The PDK used here is ASAP7 with modified .lib files: the timing, capacitance and power values were changed, while the .lef, .gds and wire RC files are unchanged. All results below are for the modified .lib, and differ from what the original PDK gives.

[config.mk]
export PLATFORM = asap7
export DESIGN_NAME = vga_timing_gen_flat
export DESIGN_NICKNAME = d
export VERILOG_FILES = /design/src/rtl/vga_timing_pkg.sv /design/src/rtl/vga_timing_gen_if.sv /design/src/rtl/vga_delay_line.sv /design/src/rtl/vga_timing_gen.sv /design/src/flat_wrapper.sv
export SDC_FILE = /design/constraint.sdc
export NUM_CORES = 1
export LEC_CHECK = 0
export BC_NLDM_LIB_FILES = /design/modified/asap7sc7p5t_AO_RVT_FF_nldm_211120.lib /design/modified/asap7sc7p5t_INVBUF_RVT_FF_nldm_220122.lib /design/modified/asap7sc7p5t_OA_RVT_FF_nldm_211120.lib /design/modified/asap7sc7p5t_SIMPLE_RVT_FF_nldm_211120.lib /design/modified/asap7sc7p5t_SEQ_RVT_FF_nldm_220123.lib
export BUFFER_PORTS_ARGS = -buffer_cell BUFx2_ASAP7_75t_R
export CAP_MARGIN = 25
export CORE_MARGIN = 2
export CORE_UTILIZATION = 60
export CORNER = BC
export CTS_BUF_LIST = BUFx4_ASAP7_75t_R
export CTS_CLUSTER_DIAMETER = 20
export DETAILED_ROUTE_END_ITERATION = 12
export PLACE_DENSITY = 0.82
export SETUP_SLACK_MARGIN = 5.0
export SKIP_LAST_GASP = 1
export SLEW_MARGIN = 15
export SYNTH_ARGS = -nofsm -noshare
export SYNTH_HDL_FRONTEND = slang
export SYNTH_SLANG_ARGS = --single-unit
[constraint.sdc]
# times in ps, capacitances in fF
create_clock -name iVGA_CLK -period 750 [get_ports iVGA_CLK]
set_clock_uncertainty 5 [all_clocks]
set_input_delay 150 -clock iVGA_CLK [delete_from_list [all_inputs] [get_ports iVGA_CLK]]
set_output_delay 150 -clock iVGA_CLK [all_outputs]
set_load 0.5 [all_outputs]
[src/rtl/vga_timing_pkg.sv]
// -----------------------------------------------------------------------------
// vga_timing_pkg
// Shared definitions for the VGA raster timing generator:
//   - default 640x480 timing constants and output widths
//   - derived line/frame total helper
//   - FSM state encoding (IDLE = 0, RUN = 1, STOPPING = 2)
// -----------------------------------------------------------------------------
package vga_timing_pkg;

   localparam int COORD_W = 12;   // width of coordinates and raster counters
   localparam int FCNT_W  = 16;   // width of the completed-frame counter

   // Default 640x480 @ 60 Hz timing
   localparam int DEF_H_ACT  = 640;
   localparam int DEF_H_FP   = 16;
   localparam int DEF_H_SYNC = 96;
   localparam int DEF_H_BP   = 48;
   localparam int DEF_V_ACT  = 480;
   localparam int DEF_V_FP   = 10;
   localparam int DEF_V_SYNC = 2;
   localparam int DEF_V_BP   = 33;

   typedef enum logic [1:0] {
      ST_IDLE     = 2'd0,
      ST_RUN      = 2'd1,
      ST_STOPPING = 2'd2
   } vga_state_e;

   // Total clocks per line (or lines per frame) from its four segments
   function automatic int timing_total(input int act, input int fp,
                                       input int sync, input int bp);
      return act + fp + sync + bp;
   endfunction

   function automatic int h_total(input int act, input int fp,
                                  input int sync, input int bp);
      return timing_total(act, fp, sync, bp);
   endfunction

   function automatic int v_total(input int act, input int fp,
                                  input int sync, input int bp);
      return timing_total(act, fp, sync, bp);
   endfunction

endpackage

[src/rtl/vga_timing_gen_if.sv]
// -----------------------------------------------------------------------------
// vga_timing_gen_if
// Bundle between the timing generator and the pixel pipeline.
//   iRun        : run request (consumer/harness -> generator)
//   oVGA_X/Y    : active-area coordinates
//   oActive     : coordinates valid
//   oEnd_Frame  : vertical blanking indication
//   oH_SYNC/oV_SYNC/oBLANK_n : delayed sync/blank towards the DAC
//   oFrame_cnt  : completed-frame counter
// master = generator side, slave = consumer side.
// -----------------------------------------------------------------------------
interface vga_timing_gen_if;
   import vga_timing_pkg::*;

   logic               iRun;
   logic [COORD_W-1:0] oVGA_X;
   logic [COORD_W-1:0] oVGA_Y;
   logic               oActive;
   logic               oEnd_Frame;
   logic               oH_SYNC;
   logic               oV_SYNC;
   logic               oBLANK_n;
   logic [FCNT_W-1:0]  oFrame_cnt;

   modport master (
      input  iRun,
      output oVGA_X, oVGA_Y, oActive, oEnd_Frame,
             oH_SYNC, oV_SYNC, oBLANK_n, oFrame_cnt
   );

   modport slave (
      output iRun,
      input  oVGA_X, oVGA_Y, oActive, oEnd_Frame,
             oH_SYNC, oV_SYNC, oBLANK_n, oFrame_cnt
   );
endinterface

[src/rtl/vga_delay_line.sv]
// -----------------------------------------------------------------------------
// vga_delay_line
// DEPTH-deep, W-bit shift register with a reset-value input. DEPTH = 0 is a
// plain wire.
//   clk_i     : clock
//   rst_n_i   : asynchronous active-low reset
//   rst_val_i : value loaded into every stage on reset
//   d_i       : data in
//   q_o       : data out, DEPTH cycles later
// -----------------------------------------------------------------------------
module vga_delay_line #(
   parameter int DEPTH = 1,
   parameter int W     = 3
) (
   input  logic         clk_i,
   input  logic         rst_n_i,
   input  logic [W-1:0] rst_val_i,
   input  logic [W-1:0] d_i,
   output logic [W-1:0] q_o
);

   generate
      if (DEPTH == 0) begin : g_wire
         assign q_o = d_i;
      end else begin : g_shift
         logic [W-1:0] stage_q [DEPTH];

         // Shift chain; reset fills every stage with the deasserted pattern
         always_ff @(posedge clk_i or negedge rst_n_i) begin
            if (!rst_n_i) begin
               for (int i = 0; i < DEPTH; i++) begin
                  stage_q[i] <= rst_val_i;
               end
            end else begin
               stage_q[0] <= d_i;
               for (int i = 1; i < DEPTH; i++) begin
                  stage_q[i] <= stage_q[i-1];
               end
            end
         end

         assign q_o = stage_q[DEPTH-1];
      end
   endgenerate

endmodule

[src/rtl/vga_timing_gen.sv]
// -----------------------------------------------------------------------------
// vga_timing_gen
// Raster timing generator: horizontal/vertical counters, run/stop FSM that
// only stops on a frame boundary, registered coordinates and a delayed
// sync/blank path aligned with the consumer's registered colour outputs.
//   iVGA_CLK : pixel clock
//   iRST_n   : asynchronous active-low reset
//   vga      : vga_timing_gen_if.master (iRun in, timing outputs out)
// -----------------------------------------------------------------------------
module vga_timing_gen
   import vga_timing_pkg::*;
#(
   parameter int H_ACT    = DEF_H_ACT,
   parameter int H_FP     = DEF_H_FP,
   parameter int H_SYNC   = DEF_H_SYNC,
   parameter int H_BP     = DEF_H_BP,
   parameter int V_ACT    = DEF_V_ACT,
   parameter int V_FP     = DEF_V_FP,
   parameter int V_SYNC   = DEF_V_SYNC,
   parameter int V_BP     = DEF_V_BP,
   parameter int SYNC_POL = 0,
   parameter int PIPE_DLY = 1
) (
   input  logic             iVGA_CLK,
   input  logic             iRST_n,
   vga_timing_gen_if.master vga
);

   localparam int H_TOT = h_total(H_ACT, H_FP, H_SYNC, H_BP);
   localparam int V_TOT = v_total(V_ACT, V_FP, V_SYNC, V_BP);

   localparam logic [COORD_W-1:0] H_LAST   = COORD_W'(H_TOT - 1);
   localparam logic [COORD_W-1:0] V_LAST   = COORD_W'(V_TOT - 1);
   localparam logic [COORD_W-1:0] H_ACT_C  = COORD_W'(H_ACT);
   localparam logic [COORD_W-1:0] V_ACT_C  = COORD_W'(V_ACT);
   localparam logic [COORD_W-1:0] H_SS     = COORD_W'(H_ACT + H_FP);
   localparam logic [COORD_W-1:0] H_SE     = COORD_W'(H_ACT + H_FP + H_SYNC);
   localparam logic [COORD_W-1:0] V_SS     = COORD_W'(V_ACT + V_FP);
   localparam logic [COORD_W-1:0] V_SE     = COORD_W'(V_ACT + V_FP + V_SYNC);
   localparam logic               SYNC_ON  = (SYNC_POL != 0) ? 1'b1 : 1'b0;
   localparam logic               SYNC_OFF = ~SYNC_ON;
   // {hs, vs, blank_n} when nothing is being displayed
   localparam logic [2:0]         SYNC_RST = {SYNC_OFF, SYNC_OFF, 1'b0};

   vga_state_e         state_q, state_d;
   logic [COORD_W-1:0] h_cnt_q, h_cnt_d;
   logic [COORD_W-1:0] v_cnt_q, v_cnt_d;
   logic [COORD_W-1:0] x_q, x_d;
   logic [COORD_W-1:0] y_q, y_d;
   logic               active_q, active_d;
   logic               eof_q, eof_d;
   logic [FCNT_W-1:0]  frame_cnt_q, frame_cnt_d;
   logic [2:0]         sync_q, sync_d;
   logic [2:0]         dly_s;

   logic running_s, h_last_s, v_last_s, frame_wrap_s;
   logic active_s, hs_on_s, vs_on_s;

   assign running_s    = (state_q != ST_IDLE);
   assign h_last_s     = (h_cnt_q == H_LAST);
   assign v_last_s     = (v_cnt_q == V_LAST);
   // Last clock of a frame while counting; the only point where stopping is allowed
   assign frame_wrap_s = running_s && h_last_s && v_last_s;

   assign active_s = running_s && (h_cnt_q < H_ACT_C) && (v_cnt_q < V_ACT_C);
   assign hs_on_s  = running_s && (h_cnt_q >= H_SS) && (h_cnt_q < H_SE);
   assign vs_on_s  = running_s && (v_cnt_q >= V_SS) && (v_cnt_q < V_SE);

   // Run/stop FSM next state; iRun returning during STOPPING wins over the wrap
   always_comb begin
      state_d = state_q;
      case (state_q)
         ST_IDLE: begin
            if (vga.iRun) state_d = ST_RUN;
            else          state_d = ST_IDLE;
         end
         ST_RUN: begin
            if (!vga.iRun) state_d = ST_STOPPING;
            else           state_d = ST_RUN;
         end
         ST_STOPPING: begin
            if (vga.iRun)         state_d = ST_RUN;
            else if (frame_wrap_s) state_d = ST_IDLE;
            else                  state_d = ST_STOPPING;
         end
         default: state_d = ST_IDLE;
      endcase
   end

   // Raster counters: held at 0 in IDLE, so RUN always starts at h=0, v=0
   always_comb begin
      h_cnt_d = h_cnt_q;
      v_cnt_d = v_cnt_q;
      if (!running_s) begin
         h_cnt_d = '0;
         v_cnt_d = '0;
      end else if (h_last_s) begin
         h_cnt_d = '0;
         if (v_last_s) v_cnt_d = '0;
         else          v_cnt_d = v_cnt_q + COORD_W'(1);
      end else begin
         h_cnt_d = h_cnt_q + COORD_W'(1);
      end
   end

   // Next values of the output registers derived from the current counter state
   always_comb begin
      x_d         = active_s ? h_cnt_q : '0;
      y_d         = (running_s && (v_cnt_q < V_ACT_C)) ? v_cnt_q : '0;
      active_d    = active_s;
      eof_d       = running_s && (v_cnt_q >= V_ACT_C);
      sync_d      = {hs_on_s ? SYNC_ON : SYNC_OFF, vs_on_s ? SYNC_ON : SYNC_OFF, active_s};
      if (frame_wrap_s) frame_cnt_d = frame_cnt_q + FCNT_W'(1);
      else              frame_cnt_d = frame_cnt_q;
   end

   // State, counters and first output stage
   always_ff @(posedge iVGA_CLK or negedge iRST_n) begin
      if (!iRST_n) begin
         state_q     <= ST_IDLE;
         h_cnt_q     <= '0;
         v_cnt_q     <= '0;
         x_q         <= '0;
         y_q         <= '0;
         active_q    <= 1'b0;
         eof_q       <= 1'b0;
         frame_cnt_q <= '0;
         sync_q      <= SYNC_RST;
      end else begin
         state_q     <= state_d;
         h_cnt_q     <= h_cnt_d;
         v_cnt_q     <= v_cnt_d;
         x_q         <= x_d;
         y_q         <= y_d;
         active_q    <= active_d;
         eof_q       <= eof_d;
         frame_cnt_q <= frame_cnt_d;
         sync_q      <= sync_d;
      end
   end

   // Sync/blank get PIPE_DLY extra cycles to line up with the colour registers
   vga_delay_line #(
      .DEPTH (PIPE_DLY),
      .W     (3)
   ) u_dly (
      .clk_i     (iVGA_CLK),
      .rst_n_i   (iRST_n),
      .rst_val_i (SYNC_RST),
      .d_i       (sync_q),
      .q_o       (dly_s)
   );

   assign vga.oVGA_X     = x_q;
   assign vga.oVGA_Y     = y_q;
   assign vga.oActive    = active_q;
   assign vga.oEnd_Frame = eof_q;
   assign vga.oFrame_cnt = frame_cnt_q;
   assign vga.oH_SYNC    = dly_s[2];
   assign vga.oV_SYNC    = dly_s[1];
   assign vga.oBLANK_n   = dly_s[0];

endmodule

[src/flat_wrapper.sv]
// flat-port wrapper written by rule: the top's interface ports become plain ports
module vga_timing_gen_flat import vga_timing_pkg::*;
#(
   parameter int H_ACT    = DEF_H_ACT,
   parameter int H_FP     = DEF_H_FP,
   parameter int H_SYNC   = DEF_H_SYNC,
   parameter int H_BP     = DEF_H_BP,
   parameter int V_ACT    = DEF_V_ACT,
   parameter int V_FP     = DEF_V_FP,
   parameter int V_SYNC   = DEF_V_SYNC,
   parameter int V_BP     = DEF_V_BP,
   parameter int SYNC_POL = 0,
   parameter int PIPE_DLY = 1
)
  (iVGA_CLK, iRST_n, vga_iRun, vga_oVGA_X, vga_oVGA_Y, vga_oActive, vga_oEnd_Frame, vga_oH_SYNC, vga_oV_SYNC, vga_oBLANK_n, vga_oFrame_cnt);
  vga_timing_gen_if vga_i ();
  input  logic iVGA_CLK;
  input  logic iRST_n;
  input wire logic [$bits(vga_i.iRun)-1:0] vga_iRun;
  output wire logic [$bits(vga_i.oVGA_X)-1:0] vga_oVGA_X;
  output wire logic [$bits(vga_i.oVGA_Y)-1:0] vga_oVGA_Y;
  output wire logic [$bits(vga_i.oActive)-1:0] vga_oActive;
  output wire logic [$bits(vga_i.oEnd_Frame)-1:0] vga_oEnd_Frame;
  output wire logic [$bits(vga_i.oH_SYNC)-1:0] vga_oH_SYNC;
  output wire logic [$bits(vga_i.oV_SYNC)-1:0] vga_oV_SYNC;
  output wire logic [$bits(vga_i.oBLANK_n)-1:0] vga_oBLANK_n;
  output wire logic [$bits(vga_i.oFrame_cnt)-1:0] vga_oFrame_cnt;
  assign vga_i.iRun = vga_iRun;
  assign vga_oVGA_X = vga_i.oVGA_X;
  assign vga_oVGA_Y = vga_i.oVGA_Y;
  assign vga_oActive = vga_i.oActive;
  assign vga_oEnd_Frame = vga_i.oEnd_Frame;
  assign vga_oH_SYNC = vga_i.oH_SYNC;
  assign vga_oV_SYNC = vga_i.oV_SYNC;
  assign vga_oBLANK_n = vga_i.oBLANK_n;
  assign vga_oFrame_cnt = vga_i.oFrame_cnt;
  vga_timing_gen #(.H_ACT(H_ACT), .H_FP(H_FP), .H_SYNC(H_SYNC), .H_BP(H_BP), .V_ACT(V_ACT), .V_FP(V_FP), .V_SYNC(V_SYNC), .V_BP(V_BP), .SYNC_POL(SYNC_POL), .PIPE_DLY(PIPE_DLY)) u_core (.iVGA_CLK(iVGA_CLK), .iRST_n(iRST_n), .vga(vga_i));
endmodule
[asap7_excerpts/config.mk]
# Some lines of asap7/config.mk
# A value set with ?= is a default, which the design's own settings replace.
export DONT_USE_CELLS          = *x1p*_ASAP7* *xp*_ASAP7*
export DONT_USE_CELLS          += SDF* ICG*
export IO_PLACER_H             ?= M4
export IO_PLACER_V             ?= M5
export MIN_ROUTING_LAYER       ?= M2
export MIN_CLK_ROUTING_LAYER   ?= M4
export MAX_ROUTING_LAYER       ?= M7
[asap7_excerpts/tech.lef]
# Some lines of asap7/lef/asap7_tech_1x_201209.lef
LAYER M2
  TYPE ROUTING ;
  DIRECTION HORIZONTAL ;
  WIDTH 0.018 ;
  PITCH 0.045 0.036 ;
END M2
LAYER M3
  TYPE ROUTING ;
  DIRECTION VERTICAL ;
  PITCH 0.036 ;
  WIDTH 0.018 ;
END M3
LAYER M4
  TYPE ROUTING ;
  DIRECTION HORIZONTAL ;
  PITCH 0.048 ;
  WIDTH 0.024 ;
END M4
LAYER M5
  TYPE ROUTING ;
  DIRECTION VERTICAL ;
  PITCH 0.048 ;
  WIDTH 0.024 ;
END M5
LAYER M6
  TYPE ROUTING ;
  DIRECTION HORIZONTAL ;
  PITCH 0.064 ;
  WIDTH 0.032 ;
END M6
LAYER M7
  TYPE ROUTING ;
  DIRECTION VERTICAL ;
  PITCH 0.064 ;
  WIDTH 0.032 ;
  TYPE ROUTING ;
  DIRECTION VERTICAL ;
END M7
# Some lines of asap7/lef/asap7sc7p5t_28_R_1x_220121a.lef
SITE asap7sc7p5t
  CLASS CORE ;
  SIZE 0.054 BY 0.270 ;
END asap7sc7p5t
[asap7_excerpts/setRC.tcl]
# Some lines of asap7/setRC.tcl
# kohm/um and fF/um, for estimates until the routed wires are extracted.
set_layer_rc -layer M2 -resistance 4.62311E-02 -capacitance 1.84542E-01
set_layer_rc -layer M3 -resistance 3.63251E-02 -capacitance 1.53955E-01
set_layer_rc -layer M4 -resistance 2.03083E-02 -capacitance 1.89434E-01
set_layer_rc -layer M5 -resistance 1.93005E-02 -capacitance 1.71593E-01
set_layer_rc -layer M6 -resistance 1.18619E-02 -capacitance 1.76146E-01
set_layer_rc -layer M7 -resistance 1.25311E-02 -capacitance 1.47030E-01
set_wire_rc -signal -resistance 3.23151E-02 -capacitance 1.73323E-01
set_wire_rc -clock -resistance 5.13971E-02 -capacitance 1.44549E-01
[asap7_excerpts/modified/cells.lib]
/* modified .lib (not the original values) */
/* An excerpt, not the whole library; the values are the modified ones that the flow read. It holds,
   for a selection of cell families, the type with the most instances after synthesis (run 1). Some
   cells of the worst setup path after layout (run 1) are included. Some of that path's arcs have
   their delay table, with only the index points near the path's slews and loads. Further tables are
   examples, with their first few index points only. All files have the units and conditions of the
   first. Everything else is left out. */
/* /design/modified/asap7sc7p5t_AO_RVT_FF_nldm_211120.lib (modified) */
library (asap7sc7p5t_AO_RVT_FF_nldm_211120) {
  delay_model : table_lookup;
  capacitive_load_unit (1,ff);
  leakage_power_unit : "1pW";
  time_unit : "1ps";
  voltage_unit : "1V";
  nom_voltage : 0.77;
  lu_table_template (delay_template_7x7_x1) {
    variable_1 : input_net_transition;
    variable_2 : total_output_net_capacitance;
  }
  cell (AOI211x1_ASAP7_75t_R) {
    area : 0.17496;
    leakage_power () {
      value : 74.1111;
    }
    pin (Y) {
      direction : output;
      function : "(!A1 * !B * !C) + (!A2 * !B * !C)";
      timing () {
        related_pin : "A1";
        timing_sense : negative_unate;
        timing_type : combinational;
        cell_rise (delay_template_7x7_x1) {
          index_1 ("5, 10");
          index_2 ("0.72, 1.44, 2.88");
          values ( \
            "15.4989, 19.9352, 28.7211", \
            "17.1906, 21.6473, 30.4474" \
          );
        }
      }
    }
    pin (A1) {
      direction : input;
      capacitance : 1.1905;
    }
    pin (A2) {
      direction : input;
      capacitance : 1.2961;
    }
    pin (B) {
      direction : input;
      capacitance : 1.26759;
    }
    pin (C) {
      direction : input;
      capacitance : 1.37758;
    }
  }
}
/* /design/modified/asap7sc7p5t_INVBUF_RVT_FF_nldm_220122.lib (modified) */
library (asap7sc7p5t_INVBUF_RVT_FF_nldm_211120) {
  lu_table_template (delay_template_7x7_x1) {
    variable_1 : input_net_transition;
    variable_2 : total_output_net_capacitance;
  }
  power_lut_template (power_template_7x7_x1) {
    variable_1 : input_transition_time;
    variable_2 : total_output_net_capacitance;
  }
  cell (BUFx2_ASAP7_75t_R) {
    area : 0.0729;
    leakage_power () {
      value : 89.588;
    }
    pin (Y) {
      direction : output;
      function : "A";
      timing () {
        related_pin : "A";
        timing_sense : positive_unate;
        timing_type : combinational;
        cell_rise (delay_template_7x7_x1) {
          index_1 ("5, 10");
          index_2 ("1.44, 2.88");
          values ( \
            "18.7362, 22.1129", \
            "20.9875, 24.3556" \
          );
        }
      }
    }
    pin (A) {
      direction : input;
      capacitance : 0.525108;
    }
  }
  cell (INVx1_ASAP7_75t_R) {
    area : 0.04374;
    leakage_power () {
      value : 38.8133;
    }
    pin (Y) {
      direction : output;
      function : "!A";
      timing () {
        related_pin : "A";
        timing_sense : negative_unate;
        timing_type : combinational;
        cell_rise (delay_template_7x7_x1) {
          index_1 ("5, 10");
          index_2 ("0.72, 1.44, 2.88");
          values ( \
            "4.73622, 6.5371, 10.0635", \
            "6.08402, 8.07062, 11.5811" \
          );
        }
      }
      internal_power () {
        related_pin : "A";
        rise_power (power_template_7x7_x1) {
          index_1 ("5, 10");
          index_2 ("0.72, 1.44, 2.88");
          values ( \
            "0.117086, 0.120587, 0.123461", \
            "0.112733, 0.114841, 0.116974" \
          );
        }
      }
    }
    pin (A) {
      direction : input;
      capacitance : 0.752088;
    }
  }
}
/* /design/modified/asap7sc7p5t_OA_RVT_FF_nldm_211120.lib (modified) */
library (asap7sc7p5t_OA_RVT_FF_nldm_211120) {
  lu_table_template (delay_template_7x7_x1) {
    variable_1 : input_net_transition;
    variable_2 : total_output_net_capacitance;
  }
  cell (OAI21x1_ASAP7_75t_R) {
    area : 0.11664;
    leakage_power () {
      value : 160.256;
    }
    pin (Y) {
      direction : output;
      function : "(!A1 * !A2) + (!B)";
      timing () {
        related_pin : "A1";
        timing_sense : negative_unate;
        timing_type : combinational;
        cell_rise (delay_template_7x7_x1) {
          index_1 ("5, 10");
          index_2 ("0.72, 1.44");
          values ( \
            "7.16665, 8.96764", \
            "8.58175, 10.3545" \
          );
        }
      }
    }
    pin (A1) {
      direction : input;
      capacitance : 1.52423;
    }
    pin (A2) {
      direction : input;
      capacitance : 1.32707;
    }
    pin (B) {
      direction : input;
      capacitance : 1.69603;
    }
  }
}
/* /design/modified/asap7sc7p5t_SIMPLE_RVT_FF_nldm_211120.lib (modified) */
library (asap7sc7p5t_SIMPLE_RVT_FF_nldm_250407) {
  lu_table_template (delay_template_7x7) {
    variable_1 : input_net_transition;
    variable_2 : total_output_net_capacitance;
  }
  power_lut_template (power_template_7x7) {
    variable_1 : input_transition_time;
    variable_2 : total_output_net_capacitance;
  }
  cell (AND3x1_ASAP7_75t_R) {
    area : 0.08748;
    cell_leakage_power : 59.3237;
    leakage_power () {
      value : 59.3237;
    }
    pin (Y) {
      direction : output;
      function : "(A * B * C)";
      timing () {
        related_pin : "A";
        timing_sense : positive_unate;
        timing_type : combinational;
        cell_rise (delay_template_7x7) {
          index_1 ("5, 10");
          index_2 ("0.72, 1.44");
          values ( \
            "27.4188, 31.8751", \
            "29.6047, 34.0362" \
          );
        }
      }
      internal_power () {
        related_pin : "C";
        rise_power (power_template_7x7) {
          index_1 ("5, 10, 20");
          index_2 ("0.72, 1.44");
          values ( \
            "0.325912, 0.334763", \
            "0.316302, 0.325058", \
            "0.307386, 0.313114" \
          );
        }
      }
    }
    pin (A) {
      direction : input;
      capacitance : 0.561857;
    }
    pin (B) {
      direction : input;
      capacitance : 0.526704;
    }
    pin (C) {
      direction : input;
      capacitance : 0.555059;
    }
  }
  cell (NAND2x1_ASAP7_75t_R) {
    area : 0.08748;
    cell_leakage_power : 80.3251;
    leakage_power () {
      value : 80.3251;
    }
    pin (Y) {
      direction : output;
      function : "(!A) + (!B)";
      timing () {
        related_pin : "A";
        timing_sense : negative_unate;
        timing_type : combinational;
        cell_rise (delay_template_7x7) {
          index_1 ("5, 10, 20");
          index_2 ("0.72, 1.44, 2.88");
          values ( \
            "9.53858, 12.0014, 16.7886", \
            "11.5546, 14.0321, 18.852", \
            "15.122, 18.0698, 23.0797" \
          );
        }
      }
    }
    pin (A) {
      direction : input;
      capacitance : 0.917133;
    }
    pin (B) {
      direction : input;
      capacitance : 0.918467;
    }
  }
  cell (NOR2x1_ASAP7_75t_R) {
    area : 0.08748;
    cell_leakage_power : 45.8729;
    leakage_power () {
      value : 45.8729;
    }
    pin (Y) {
      direction : output;
      function : "(!A * !B)";
      timing () {
        related_pin : "A";
        timing_sense : negative_unate;
        timing_type : combinational;
        cell_rise (delay_template_7x7) {
          index_1 ("5, 10");
          index_2 ("0.72, 1.44, 2.88");
          values ( \
            "7.20765, 9.21438, 13.1393", \
            "8.5023, 10.5731, 14.5176" \
          );
        }
      }
    }
    pin (A) {
      direction : input;
      capacitance : 1.18749;
    }
    pin (B) {
      direction : input;
      capacitance : 1.20357;
    }
  }
  cell (OR4x1_ASAP7_75t_R) {
    area : 0.10206;
    cell_leakage_power : 62.144;
    leakage_power () {
      value : 62.144;
    }
    pin (Y) {
      direction : output;
      function : "(A) + (B) + (C) + (D)";
      timing () {
        related_pin : "A";
        timing_sense : positive_unate;
        timing_type : combinational;
        cell_fall (delay_template_7x7) {
          index_1 ("80, 160");
          index_2 ("5.76, 11.52, 23.04");
          values ( \
            "63.1169, 80.1696, 112.269", \
            "76.8477, 93.8111, 125.963" \
          );
        }
      }
    }
    pin (A) {
      direction : input;
      capacitance : 0.663499;
    }
    pin (B) {
      direction : input;
      capacitance : 0.619781;
    }
    pin (C) {
      direction : input;
      capacitance : 0.618457;
    }
    pin (D) {
      direction : input;
      capacitance : 0.636747;
    }
  }
  cell (OR5x1_ASAP7_75t_R) {
    area : 0.11664;
    pin (Y) {
      direction : output;
      function : "(A) + (B) + (C) + (D) + (E)";
      timing () {
        related_pin : "B";
        timing_sense : positive_unate;
        timing_type : combinational;
        cell_fall (delay_template_7x7) {
          index_1 ("10, 20, 40");
          index_2 ("11.52, 23.04");
          values ( \
            "70.9475, 103.14", \
            "73.4038, 105.606", \
            "78.3675, 110.603" \
          );
        }
      }
    }
    pin (A) {
      direction : input;
      capacitance : 0.573013;
    }
    pin (B) {
      direction : input;
      capacitance : 0.527703;
    }
    pin (C) {
      direction : input;
      capacitance : 0.525679;
    }
    pin (D) {
      direction : input;
      capacitance : 0.526089;
    }
    pin (E) {
      direction : input;
      capacitance : 0.567265;
    }
  }
  cell (TIEHIx1_ASAP7_75t_R) {
    area : 0.04374;
    cell_leakage_power : 0.717822;
    leakage_power () {
      value : 0.717822;
    }
    pin (H) {
      direction : output;
      function : "1";
    }
  }
  cell (XNOR2x2_ASAP7_75t_R) {
    area : 0.16038;
    cell_leakage_power : 185.238;
    leakage_power () {
      value : 185.238;
    }
    pin (Y) {
      direction : output;
      function : "(A * B) + (!A * !B)";
      timing () {
        related_pin : "B";
        timing_sense : non_unate;
        timing_type : combinational;
        cell_rise (delay_template_7x7) {
          index_1 ("10, 20");
          index_2 ("1.44, 2.88");
          values ( \
            "35.4492, 39.143", \
            "39.7431, 43.4346" \
          );
        }
      }
    }
    pin (A) {
      direction : input;
      capacitance : 1.08224;
    }
    pin (B) {
      direction : input;
      capacitance : 1.01434;
    }
  }
}
/* /design/modified/asap7sc7p5t_SEQ_RVT_FF_nldm_220123.lib (modified) */
library (asap7sc7p5t_SEQ_RVT_FF_nldm_220123) {
  lu_table_template (delay_template_7x7) {
    variable_1 : input_net_transition;
    variable_2 : total_output_net_capacitance;
  }
  power_lut_template (passive_power_template_7x1) {
    variable_1 : input_transition_time;
  }
  cell (DFFASRHQNx1_ASAP7_75t_R) {
    area : 0.37908;
    leakage_power () {
      value : 156.35;
    }
    pin (QN) {
      direction : output;
      function : "IQN";
      timing () {
        related_pin : "CLK";
        timing_sense : non_unate;
        timing_type : rising_edge;
        cell_fall (delay_template_7x7) {
          index_1 ("20, 40, 80");
          index_2 ("5.76, 11.52, 23.04");
          values ( \
            "89.8804, 112.868, 153.87", \
            "96.0156, 119.018, 160.069", \
            "104.167, 127.193, 168.269" \
          );
        }
      }
    }
    pin (CLK) {
      direction : input;
      capacitance : 0.613845;
      internal_power () {
        when : "(!D * !RESETN * !SETN * !QN)";
        rise_power (passive_power_template_7x1) {
          index_1 ("5, 10");
          values ( \
            "0.18063, 0.178016" \
          );
        }
      }
    }
    pin (D) {
      direction : input;
      capacitance : 0.760583;
    }
    pin (RESETN) {
      direction : input;
      capacitance : 0.979549;
    }
    pin (SETN) {
      direction : input;
      capacitance : 1.42064;
    }
    ff (IQN,IQNN) {
      clear : "!SETN";
      clocked_on : "CLK";
      next_state : "!D";
      preset : "!RESETN";
    }
  }
}
# results with the modified .lib
; Word level (Yosys, flattened, before mapping)
; Index checks and enable logic that the tools add are counted.
; Widths: inputs -> output; s select.
[totals]
wordCells = 51
inputBits = 3
output_inout_bits = 45
reg_bits = 74
[classes]
addsub = 3
n_reduce_logical = 12
eq_ne = 5
mux = 14
order_cmp = 7
[ops]
columns = operator, count
row1 = $mux 12, 7
row2 = $add 12x1->12 const B, 2
row3 = $eq 12x10->1 const B, 2
row4 = $ge 12x9->1 const B, 2
row5 = $lt 12x10->1 const B, 2
row6 = $lt 12x9->1 const B, 2
row7 = $add 16x1->16 const B, 1
row8 = $ge 12x10->1 const B, 1
row9 = $logic_and 1x1->1, 10
row10 = $mux 2, 3
row11 = $pmux 2 s3, 1
row12 = $mux 1, 3
row13 = $eq 2x1->1 const B, 1
row14 = $eq 2x2->1 const B, 1
row15 = $logic_not 2->1, 1
row16 = $ne 2x2->1 const B, 1
row17 = $reduce_bool 2->1, 1

; Logic depth before layout (Yosys ltp)
; Gate-level depths: netlist (run 1).
[depth]
ltp_word = 6
depth_mapped = 7
mapped_depth_nobuf = 5

; Least setup slack after synthesis (run 1)
; OpenSTA, ideal clock, no wires.
[synth_path]
kind = flip-flop to flip-flop
from = register u_core.h_cnt_q[0]
to = register u_core.v_cnt_q[11]
required_ps = 722.6
setup_time_ps = 22.4
path_slack_ps = 399.9
period_less_slack_ps = 350.1
path_stages_with_launch = 8
arrival_time_ps = 322.8
path_buffers = 2
cell_sequence = DFFASRHQNx1 BUFx6f OR5x1 OR5x1 BUFx3 OR4x1 XOR2x2 AND2x2
[synth_between]
elab_chain_cells = 2
[synth_rtl]
columns = element, line_no
row1 = start: declaration, vga_timing_gen.sv:46  ; logic [COORD_W-1:0] h_cnt_q, h_cnt_d;
row2 = start signal: assignment, vga_timing_gen.sv:131  ; h_cnt_q <= h_cnt_d;
row3 = $eq 12x10->1, vga_timing_gen.sv:60  ; assign h_last_s = (h_cnt_q == H_LAST);
row4 = $ne 2x2->1 (no source line), --
row5 = end signal: assignment, vga_timing_gen.sv:132  ; v_cnt_q <= v_cnt_d;
row6 = end: declaration, vga_timing_gen.sv:47  ; logic [COORD_W-1:0] v_cnt_q, v_cnt_d;
; No other way between the ends.
; A chain may end at the register's enable or synchronous reset.

; Worst setup path after layout (run 1)
[layout_path]
from = register u_core.h_cnt_q[0]
to = register u_core.frame_cnt_q[1] (netlist: u_core.vga.oFrame_cnt[1])
[layout_between]
elab_chain_cells = 3
[layout_rtl]
columns = element, line_no
row1 = $eq 12x10->1, vga_timing_gen.sv:60
row2 = $logic_and 1x1->1 (2 in series), vga_timing_gen.sv:63  ; assign frame_wrap_s = running_s && h_last_s && v_last_s;
row3 = end signal: assignment, vga_timing_gen.sv:137  ; frame_cnt_q <= frame_cnt_d;
row4 = end: declaration, vga_timing_gen.sv:52  ; logic [FCNT_W-1:0] frame_cnt_q, frame_cnt_d;
; No other way between the ends.

; Use of the excerpt's cells after synthesis (run 1)
[synth_cells_by_type]
columns = cell_type, count, total_area_um2
row1 = DFFASRHQNx1, 68, 25.777
row2 = INVx1, 55, 2.406
row3 = AND3x1, 25, 2.187
row4 = OR4x1, 19, 1.939
row5 = NAND2x1, 17, 1.487
row6 = BUFx2, 16, 1.166
row7 = XNOR2x2, 13, 2.085
row8 = NOR2x1, 13, 1.137
row9 = OR5x1, 12, 1.400
row10 = OAI21x1, 6, 0.700
row11 = AOI211x1, 2, 0.350
row12 = TIEHIx1, 1, 0.044
row13 = types not in the excerpt (16), 56, 5.919
row14 = total, 303, 46.598

; Cell delays on the worst setup path of the routed design (run 1)
; Loads are pin plus wire capacitance. Wire resistance can move a delay away from a plain table lookup.
[layout_path_start]
kind = flip-flop to flip-flop
launch_clk_at_ps = 70.0
[layout_path_arcs]
columns = cell_type, pins, edges, input_wire_delay_ps, input_slew_ps, output_load_fF, arc_delay_ps, out_arrival_ps
row1 = DFFASRHQNx1, CLK -> QN, rise -> fall, 0.0, 27.9, 6.62, 95.5, 165.5
row2 = OR5x1, E -> Y, fall -> fall, 0.5, 68.0, 2.81, 54.8, 220.9
row3 = OR5x1, B -> Y, fall -> fall, 0.2, 27.5, 13.81, 79.1, 300.1
row4 = OR4x1, A -> Y, fall -> fall, 5.4, 96.3, 7.75, 70.9, 376.5
row5 = OR3x1, C -> Y, fall -> fall, 1.1, 56.6, 1.54, 34.8, 412.4
row6 = XNOR2x2, B -> Y, fall -> rise, 0.1, 16.7, 0.82, 36.7, 449.3
[layout_capture]
arrival_time_ps = 449.4
required_ps = 796.5
path_slack_ps = 347.1

# results with the modified .lib
==> out/metrics.csv, run 1 <==
stage;metric;value;unit
floorplanning;die area;164;um^2
finish;Area growth syn-to-layout;17.0;%
cts;post-CTS setup buffers;0;
cts;CTS buffer count;9;
power;overall power;156;uW
synth;Top FF cell, synth;DFFASRHQNx1;
place;Place WS;360;ps
cts;CTS clk-pin slew, worst paths;28;ps
route;DRC violations left;0;
route;DR pass1 iterations;3;
place;routability congestion estimate;0.575;
cts;hold_buf cts;0;
synth;Seq/Total Area, Yosys;0.553;
power;Lkg Pwr;0.0235;uW
cts;clock latency on the worst-skew pair;71;ps
global_route;first-pass GRT wire length;1250;um
worst_setup_path;Req. time, crit path;796;ps
cts;H-Tree Depth;3;
route;WL final;759;um
cts;CTS tree;built;
finish;most frequent cells in the layout;68 x DFFASRHQNx1, 68 x TIEHIx1, 55 x INVx1;
global_route;total global routing overflow;0;
power;NetSw;79.8;uW
route;drt first-iter violations;59;
worst_setup_path;critical path's slowest cell;DFFASRHQNx1;
synth;Synth area leader;DFFASRHQNx1;
floorplanning;die width;12.8;um
route;total number of vias;2896;
timing;Slew @ Worst Pin;185;ps
timing;Final Max Tran Viols;0;
power;clock power share;0.527;
route;M4 routed WL;76;um
timing;Final Critical Period;403;ps
synth;#FFs+latches synth;68;
route;Via density;6.07;
synth;Mapped Avg Cell Area;0.154;um^2
floorplanning;core area;75.6;um^2
route;M2 wire length;268;um
route;WL/cell;1.59;um
place;Port Buf Inserts;42;
synth;warnings from Yosys;1;
synth;top cells by area, synth;DFFASRHQNx1 55%, INVx1 5.2%, AND3x1 4.7%;
cts;clock root buffer;BUFx4;
synth;unique cell type count in the Yosys netlist;28;
place;half-perimeter wire length after placement;571;um
finish;Sequential Area;25.8;um^2
timing;TNS Setup;0;ps
synth;Post-Synthesis Cells;303;
timing;final hold vios;0;
global_route;number of global-route vias before repair;2606;
finish;share of post-route cells with drive strength above 1;0.230;
timing;fin crit share;0.537;
cts;post_cts resized;0;
global_route;largest net degree at the start of global routing;46;
worst_setup_path;WS Path Type;register to register;
power;power share of the combinational group;0.138;
floorplanning;Starting Density;0.617;
synth;FFs w/ async S/R, synth;1.00;
timing;Worst slew margin;0.421;
route;post-route ant nets;0;
route;M3 WL;388;um
worst_setup_path;worst-path cell chain;OR5x1 > OR5x1 > OR4x1 > OR3x1 > XNOR2x2;
worst_setup_path;most frequent cell on the critical path;OR5x1;
cts;CTS sink cnt;68;
worst_setup_path;CP arrival;449;ps
worst_setup_path;nature of the critical path startpoint;register;
timing;Fmax achieved;2480;MHz
floorplanning;cell row count;32;
power;total internal power;75.8;uW
worst_setup_path;Worst setup EP type;register;
finish;Multi-input gate area;16.6;um^2
worst_hold_path;HP Class;register to register;
power;Seq pwr share;0.336;
worst_setup_path;crit-path max cell delay;96;ps
status;status;completed;
finish;fillcell total;376;
worst_setup_path;maximum fanout along the worst path;14;
timing;final setup fails;0;
power;worst vdd ir;1.07;mV
floorplanning;I/O pins;48;
synth;share of the synthesized area in the top cell type;0.553;
power;PwrDens;2850;nW/um^2
cts;clock buffer depth;2;
power;Net Sw Frac;0.513;
flow_run;max_cap viols;0;
floorplanning;die span in y;12.8;um
global_route;Total Routing Usage GR;0.0581;
synth;cell area after technology mapping;46.6;um^2
finish;Final nets;411;
finish;# diodes;0;
timing;unrepaired setup endpoints after global routing;false;
timing;Final WS setup;347;ps
## power by group through the flow
stage / clock network [uW] / registers, uW / logic (uW)
2_1_floorplan: 0 / 51.0 / 20.3
3_3_place_gp: 0 / 53.5 / 21.3
3_5_place_dp: 0 / 53.7 / 21.4
4_1_cts: 83.0 / 52.2 / 21.4
5_1_grt: 87.2 / 52.6 / 23.0
6_report: 81.9 / 52.2 / 21.4
## final cells by class
type / instances / area share
clock buffer: 9 / 0.0168
clock inverter: 7 / 0.0102
inverter: 56 / 0.0455
multi-input combinational: 157 / 0.304
sequential: 68 / 0.473
tap: 64 / 0.0342
tie: 73 / 0.0586
timing repair buffer: 43 / 0.0580
## critical path, delay by kind of cell, from the launching register on
family | cells | cell delay, ps
XOR/XNOR | 1 | 37
flip-flops | 1 | 96
AND/OR/NAND/NOR | 4 | 240
## Yosys cell counts (all sizes together), types with 3 or more instances
cell type and count:
NAND2 17, OR3 17, DFFASRHQN 68, NOR2 13
AND2 8, OA211 3, OR2 7, BUF 20
AND3 25, XOR2 3, XNOR2 18, OAI21 6
INV 56, OR4 19, OR5 12
## layer usage
| layer | global-route usage | share of wire | up-vias |
|---|---|---|---|
| M1 | - | - | 1104 |
| M2 | 0.126 | 0.35 | 1555 |
| M3 | 0.119 | 0.51 | 197 |
| M4 | 0.0179 | 0.10 | 40 |
| M5 | 0.0203 | 0.033 | 0 |
| M6 | 0 | 0 | 0 |
| M7 | 0 | 0 | - |
## state kept, by name (all words and copies together), names as in the netlist
signal	flops
u_core.vga.oVGA_Y	9
u_core.sync_q	3
u_core.vga.oFrame_cnt	16
u_core.h_cnt_q	12
u_core.vga.oEnd_Frame	1
u_core.state_q	2
u_core.v_cnt_q	12
u_core.vga.oVGA_X	10
u_core.u_dly.q_o	3
## metrics by stage
| step | hold WS [ps] | utilization | instance area, um^2 | cells |
|---|---|---|---|---|
| after floorplan | 39.2 | - | 49.7 | 374 |
| after global placement | 39.7 | 0.702 | 53.0 | 461 |
| after detailed placement | 40.6 | 0.702 | 53.0 | 461 |
| after CTS | 39.4 | 0.721 | 54.5 | 477 |
| after global routing | 41.5 | 0.721 | 54.5 | 477 |
| final | 39.1 | 0.721 | 54.5 | 477 |
## logic make-up after synthesis
family / count (synthesis) / share of synthesized area
AOI/OAI and AO/OA: 15 / 0.0385
other: 2 / 0.00188
xor gates and xnor gates: 21 / 0.0738
DFF: 68 / 0.553
buffers and inverters: 76 / 0.0895
and+or+nand+nor: 121 / 0.243
## final timing paths
path	from	endpoint	slack [ps]	depth (start not counted)
max in group asynchronous	iRST_n	u_core.v_cnt_q[9]$_DFFE_PN0P_	539	2
min reg2reg	u_core.sync_q[1]$_DFF_PN1_	u_core.u_dly.q_o[1]$_DFF_PN1_	39	1
min in group asynchronous	iRST_n	u_core.u_dly.q_o[0]$_DFF_PN0_	85	1
min	u_core.sync_q[1]$_DFF_PN1_	u_core.u_dly.q_o[1]$_DFF_PN1_	39	1
max	u_core.h_cnt_q[0]$_DFF_PN0_	u_core.vga.oFrame_cnt[1]$_DFFE_PN0P_	347	5
max reg2reg	u_core.h_cnt_q[0]$_DFF_PN0_	u_core.vga.oFrame_cnt[1]$_DFFE_PN0P_	347	5
Note: power is estimated with default switching activity, not from simulation.
==> run 2, diff against run 1 <==
--- a/config.mk
+++ b/config.mk
@@ -9,12 +9,12 @@
 export BUFFER_PORTS_ARGS = -buffer_cell BUFx2_ASAP7_75t_R
 export CAP_MARGIN = 25
 export CORE_MARGIN = 2
-export CORE_UTILIZATION = 60
+export CORE_UTILIZATION = 54
 export CORNER = BC
 export CTS_BUF_LIST = BUFx4_ASAP7_75t_R
 export CTS_CLUSTER_DIAMETER = 20
 export DETAILED_ROUTE_END_ITERATION = 12
-export PLACE_DENSITY = 0.82
+export PLACE_DENSITY = 0.78
 export SETUP_SLACK_MARGIN = 5.0
 export SKIP_LAST_GASP = 1
 export SLEW_MARGIN = 15
==> constraint.sdc (replaced) <==
# times in ps, capacitances in fF
create_clock -name iVGA_CLK -period 350 [get_ports iVGA_CLK]
set_clock_uncertainty 5 [all_clocks]
set_input_delay 70 -clock iVGA_CLK [delete_from_list [all_inputs] [get_ports iVGA_CLK]]
set_output_delay 70 -clock iVGA_CLK [all_outputs]
set_load 0.5 [all_outputs]
# results with the modified .lib
==> run 2 against run 1 <==
Against the previous run:
- critical path depth up 1
- register-to-register slack got worse by 330 ps
- routed wire length increased by 7.8%
- power grew 110%
- die area up 7.6%
- clock-buffer cell count increased by 1
- non-clock buffer count rose by 18
- clock power grew 98%
- largest power group unchanged
- highest routed layer unchanged
==> out/metrics.csv, run 2 (synthesized netlist as in run 1, its figures left out) <==
stage;metric;value;unit
timing;Worst slew margin;0.570;
flow_run;max_cap viols;0;
global_route;number of global-route vias before repair;2857;
finish;fillcell total;439;
worst_setup_path;crit-path max cell delay;67;ps
finish;Area growth syn-to-layout;20.2;%
worst_setup_path;worst-path cell chain;OR5x1 > OR5x1 > BUFx4f > OR4x1 > XOR2x2 > AND2x2;
finish;Multi-input gate area;16.6;um^2
cts;CTS clk-pin slew, worst paths;26;ps
worst_setup_path;RR Endpoint;u_core.v_cnt_q[11]$_DFFE_PN0P_;
cts;CTS buffer count;9;
global_route;total global routing overflow;0;
route;DRC violations left;0;
finish;max reg flops;16;
floorplanning;die span in y;13.3;um
floorplanning;Starting Density;0.566;
worst_setup_path;Req. time, crit path;396;ps
timing;final setup fails;0;
worst_setup_path;critical path's slowest cell;DFFASRHQNx1;
worst_setup_path;Worst setup EP type;register;
global_route;first-pass GRT wire length;1360;um
route;DR pass1 iterations;4;
route;WL/cell;1.65;um
floorplanning;die area;177;um^2
cts;CTS tree;built;
worst_setup_path;Worst Reg2Reg Path Length in Cells;6;
cts;post-CTS setup buffers;0;
worst_setup_path;most frequent cell on the critical path;OR5x1;
cts;CTS sink cnt;68;
route;total number of vias;3009;
finish;Final nets;429;
timing;Fmax achieved;2990;MHz
worst_setup_path;WS Path Type;register to register;
finish;Sequential Area;25.8;um^2
floorplanning;I/O pins;48;
worst_setup_path;CP arrival;380;ps
cts;post_cts resized;0;
cts;clock buffer depth;2;
cts;hold_buf cts;0;
worst_setup_path;FF-to-FF Start;u_core.h_cnt_q[0]$_DFF_PN0_;
timing;Slew @ Worst Pin;137;ps
worst_setup_path;maximum fanout along the worst path;11;
place;Port Buf Inserts;42;
power;PwrDens;5820;nW/um^2
route;WL final;818;um
timing;Final Max Tran Viols;0;
timing;WHS;1.51;ps
timing;unrepaired setup endpoints after global routing;false;
global_route;largest net degree at the start of global routing;35;
finish;most frequent cells in the layout;68 x DFFASRHQNx1, 68 x TIEHIx1, 55 x INVx1;
finish;# diodes;0;
status;status;completed;
worst_setup_path;FF-to-FF setup slack;16;ps
place;routability congestion estimate;0.589;
floorplanning;core area;82.3;um^2
route;drt first-iter violations;107;
route;Via density;6.08;
timing;final hold vios;0;
worst_hold_path;HP Class;primary input to async pin;
floorplanning;die width;13.3;um
cts;H-Tree Depth;3;
timing;TNS Setup;0;ps
floorplanning;cell row count;33;
finish;share of post-route cells with drive strength above 1;0.259;
power;Lkg Pwr;0.0258;uW
cts;clock latency on the worst-skew pair;69;ps
timing;fin crit share;0.955;
power;worst vdd ir;2.00;mV
timing;Final Critical Period;334;ps
global_route;Total Routing Usage GR;0.0579;
route;post-route ant nets;0;
worst_setup_path;nature of the critical path startpoint;register;
place;half-perimeter wire length after placement;621;um
cts;clock root buffer;BUFx4;
==> run 2: cell types whose count changed in the layout (fill, tap and decap cells not counted) <==
cell,before,now
BUFx4,9,10
BUFx4f,0,1
BUFx3,2,19
INVx4,2,0
INVx5,1,0
==> run 2: worst max path at each step <==
stage / start / endpoint / depth (start not counted)
2_1_floorplan: u_core.h_cnt_q[0]$_DFF_PN0_ / u_core.v_cnt_q[11]$_DFFE_PN0P_ / 7
5_1_grt: u_core.h_cnt_q[2]$_DFF_PN0_ / u_core.v_cnt_q[11]$_DFFE_PN0P_ / 6
6_report: u_core.h_cnt_q[0]$_DFF_PN0_ / u_core.v_cnt_q[11]$_DFFE_PN0P_ / 6
3_5_place_dp: u_core.h_cnt_q[0]$_DFF_PN0_ / u_core.v_cnt_q[11]$_DFFE_PN0P_ / 6
3_3_place_gp: u_core.h_cnt_q[0]$_DFF_PN0_ / u_core.v_cnt_q[11]$_DFFE_PN0P_ / 6
4_1_cts: u_core.h_cnt_q[0]$_DFF_PN0_ / u_core.v_cnt_q[11]$_DFFE_PN0P_ / 6
==> run 2: power breakdown <==
part | switching (uW) | leakage [uW] | internal, uW
Sequential | 4.71 | 0.00574 | 100
Clock | 113 | 0.000997 | 49.1
Combinational | 42.8 | 0.0191 | 16.5
Total | 160 | 0.0258 | 166
==> run 2: layout make-up <==
class / count / share of cell area
flip-flops and latches: 68 / 0.460
multi-input cells: 157 / 0.296
repair buffers: 61 / 0.0851
tie cells: 73 / 0.0570
inverters: 56 / 0.0443
well taps: 66 / 0.0344
clock buffers: 10 / 0.0182
clock inverters: 4 / 0.00495
==> run 2: stage by stage <==
step,std cells,total power [uW],cell area [um^2],util,worst slack [ps]
floorplan,374,153,49.8,-,7.02
global placement,481,166,54.7,0.665,22.9
detailed placement,481,167,54.7,0.665,20.4
CTS,495,327,56.0,0.680,14.1
global route,495,341,56.0,0.681,6.46
finish,495,326,56.0,0.681,15.6
==> run 2: worst max-delay path: cells and delay by family, from the launching register on <==
kind                      cells  cell delay [ps]
and+or+nand+nor               4              162
xor gates and xnor gates      1               44
buffers and inverters         1               36
DFF                           1               67
==> run 2: per-layer routing <==
metal / routed length (um) / track usage
M4: 77 / 0.0144
M3: 426 / 0.120
M6: 0 / 0
M7: 0 / 0
M5: 30 / 0.0211
M2: 283 / 0.126
==> run 3, diff against run 2 <==
--- a/config.mk
+++ b/config.mk
@@ -9,12 +9,12 @@
 export BUFFER_PORTS_ARGS = -buffer_cell BUFx2_ASAP7_75t_R
 export CAP_MARGIN = 25
 export CORE_MARGIN = 2
-export CORE_UTILIZATION = 54
+export CORE_UTILIZATION = 60
 export CORNER = BC
 export CTS_BUF_LIST = BUFx4_ASAP7_75t_R
 export CTS_CLUSTER_DIAMETER = 20
 export DETAILED_ROUTE_END_ITERATION = 12
-export PLACE_DENSITY = 0.78
+export PLACE_DENSITY = 0.82
 export SETUP_SLACK_MARGIN = 5.0
 export SKIP_LAST_GASP = 1
 export SLEW_MARGIN = 15
==> constraint.sdc (replaced) <==
# times in ps, capacitances in fF
create_clock -name iVGA_CLK -period 400 [get_ports iVGA_CLK]
set_clock_uncertainty 5 [all_clocks]
set_input_delay 80 -clock iVGA_CLK [delete_from_list [all_inputs] [get_ports iVGA_CLK]]
set_output_delay 80 -clock iVGA_CLK [all_outputs]
set_load 0.5 [all_outputs]
# results with the modified .lib
==> run 3 against run 2 <==
Against the previous run:
- power shrank 12%
- sequential power shrank 12%
- combinational power fell by 15%
- critical path type unchanged
- largest cell class unchanged
- critical path depth is 1 lower
==> out/metrics.csv, run 3 (synthesized netlist as in run 1, its figures left out) <==
stage;metric;value;unit
power;overall power;287;uW
timing;final setup fails;0;
worst_setup_path;critical path's slowest cell;DFFASRHQNx1;
timing;fin crit share;0.908;
finish;# diodes;0;
power;Lkg Pwr;0.0245;uW
finish;Area growth syn-to-layout;18.5;%
power;worst vdd ir;1.88;mV
worst_hold_path;HP Class;primary input to async pin;
finish;max reg flops;16;
global_route;first-pass GRT wire length;1330;um
worst_setup_path;CP arrival;409;ps
cts;CTS clk-pin slew, worst paths;25;ps
cts;clock buffer depth;2;
timing;Final Max Tran Viols;0;
global_route;total global routing overflow;0;
floorplanning;Starting Density;0.617;
timing;TNS Setup;0;ps
finish;most frequent cells in the layout;68 x DFFASRHQNx1, 68 x TIEHIx1, 55 x INVx1;
route;drt first-iter violations;151;
finish;post-layout util;0.731;
finish;fillcell total;387;
floorplanning;die width;12.8;um
flow_run;max_cap viols;0;
route;DRC violations left;0;
route;post-route ant nets;0;
cts;CTS buffer count;9;
worst_setup_path;maximum fanout along the worst path;10;
timing;final hold vios;0;
floorplanning;die area;164;um^2
cts;post_cts resized;0;
cts;CTS tree;built;
timing;Final Critical Period;363;ps
global_route;largest net degree at the start of global routing;34;
place;half-perimeter wire length after placement;613;um
status;status;completed;
floorplanning;cell row count;32;
timing;unrepaired setup endpoints after global routing;false;
worst_setup_path;nature of the critical path startpoint;register;
cts;clock latency on the worst-skew pair;69;ps
floorplanning;core area;75.6;um^2
route;WL final;803;um
finish;Final nets;420;
timing;Slew @ Worst Pin;137;ps
worst_setup_path;crit-path max cell delay;80;ps
cts;post-CTS setup buffers;0;
route;Via density;6.13;
worst_setup_path;family with the most delay on the worst path;simple AND/OR/NAND/NOR gates;
floorplanning;die span in y;12.8;um
global_route;Total Routing Usage GR;0.0614;
worst_setup_path;Worst setup EP type;register;
cts;clock root buffer;BUFx4;
place;routability congestion estimate;0.609;
power;PwrDens;5200;nW/um^2
route;WL/cell;1.66;um
route;total number of vias;2972;
timing;Worst slew margin;0.573;
worst_setup_path;worst-path cell chain;OR5x1 > OR5x1 > OR4x1 > OR3x1 > XNOR2x2;
worst_setup_path;Bufs and invs on worst path;0;
cts;H-Tree Depth;3;
global_route;number of global-route vias before repair;2748;
floorplanning;I/O pins;48;
timing;Fmax achieved;2750;MHz
worst_setup_path;Req. time, crit path;446;ps
worst_setup_path;most frequent cell on the critical path;OR5x1;
cts;CTS sink cnt;68;
route;DR pass1 iterations;4;
place;Port Buf Inserts;42;
finish;share of post-route cells with drive strength above 1;0.245;
cts;hold_buf cts;0;
worst_setup_path;WS Path Type;register to register;
run 3: cell types whose count changed in the layout (fill, tap and decap cells not counted):
cell,previous run,this run
BUFx4f,1,0
BUFx4,10,11
INVx2,1,2
BUFx3,19,11
INVx3,4,3
run 3: worst paths after layout:
check / start / endpoint / slack [ps] / depth (start not counted)
worst max-delay path: u_core.h_cnt_q[3]$_DFF_PN0_ / u_core.vga.oFrame_cnt[1]$_DFFE_PN0P_ / 37 / 5
worst min register to register: u_core.sync_q[1]$_DFF_PN1_ / u_core.u_dly.q_o[1]$_DFF_PN1_ / 37 / 1
worst min-delay path: iRST_n / u_core.vga.oVGA_X[4]$_DFF_PN0_ / 10 / 1
min in group iVGA_CLK: vga_iRun / u_core.state_q[1]$_DFF_PN0_ / 14 / 2
worst max register to register: u_core.h_cnt_q[3]$_DFF_PN0_ / u_core.vga.oFrame_cnt[1]$_DFFE_PN0P_ / 37 / 5
max in group asynchronous: iRST_n / u_core.v_cnt_q[0]$_DFFE_PN0P_ / 277 / 2
run 3: report_power, final:
| part | switching, uW | total (uW) | internal, uW | leakage (uW) |
|---|---|---|---|---|
| Combinational | 36.4 | 50.3 | 13.9 | 0.0177 |
| Sequential | 4.56 | 92.3 | 87.7 | 0.00574 |
| Clock | 98.1 | 144 | 46.3 | 0.00106 |
run 3: cell type report:
type | count | area (um^2) | area share
clock buffer | 11 | 1.12 | 0.0203
timing repair buffer | 52 | 3.95 | 0.0716
sequential | 68 | 25.8 | 0.467
clock inverter | 4 | 0.262 | 0.00475
inverter | 56 | 2.48 | 0.0449
multi-input combinational | 157 | 16.6 | 0.300
tie | 73 | 3.19 | 0.0578
tap | 64 | 1.87 | 0.0338
run 3: routing by layer:
metal / global-route usage / wire length [um] / up-vias
M1: - / - / 1122
M2: 0.134 / 276 / 1612
M3: 0.126 / 419 / 200
M4: 0.0213 / 83 / 38
M5: 0.0181 / 23 / 0
M6: 0 / 0 / 0
M7: 0 / 0 / -
run 3: stage by stage:
stage                     std cells  hold WS, ps  area [um^2]  setup slack [ps]
after floorplan                 374         36.8         49.7              49.9
after global placement          470         39.9         53.8              49.2
final                           485         10.2         55.2              36.8
after detailed placement        470         39.8         53.8              46.4
after global routing            485         9.24         55.2              29.2
after CTS                       485         12.7         55.2              41.1
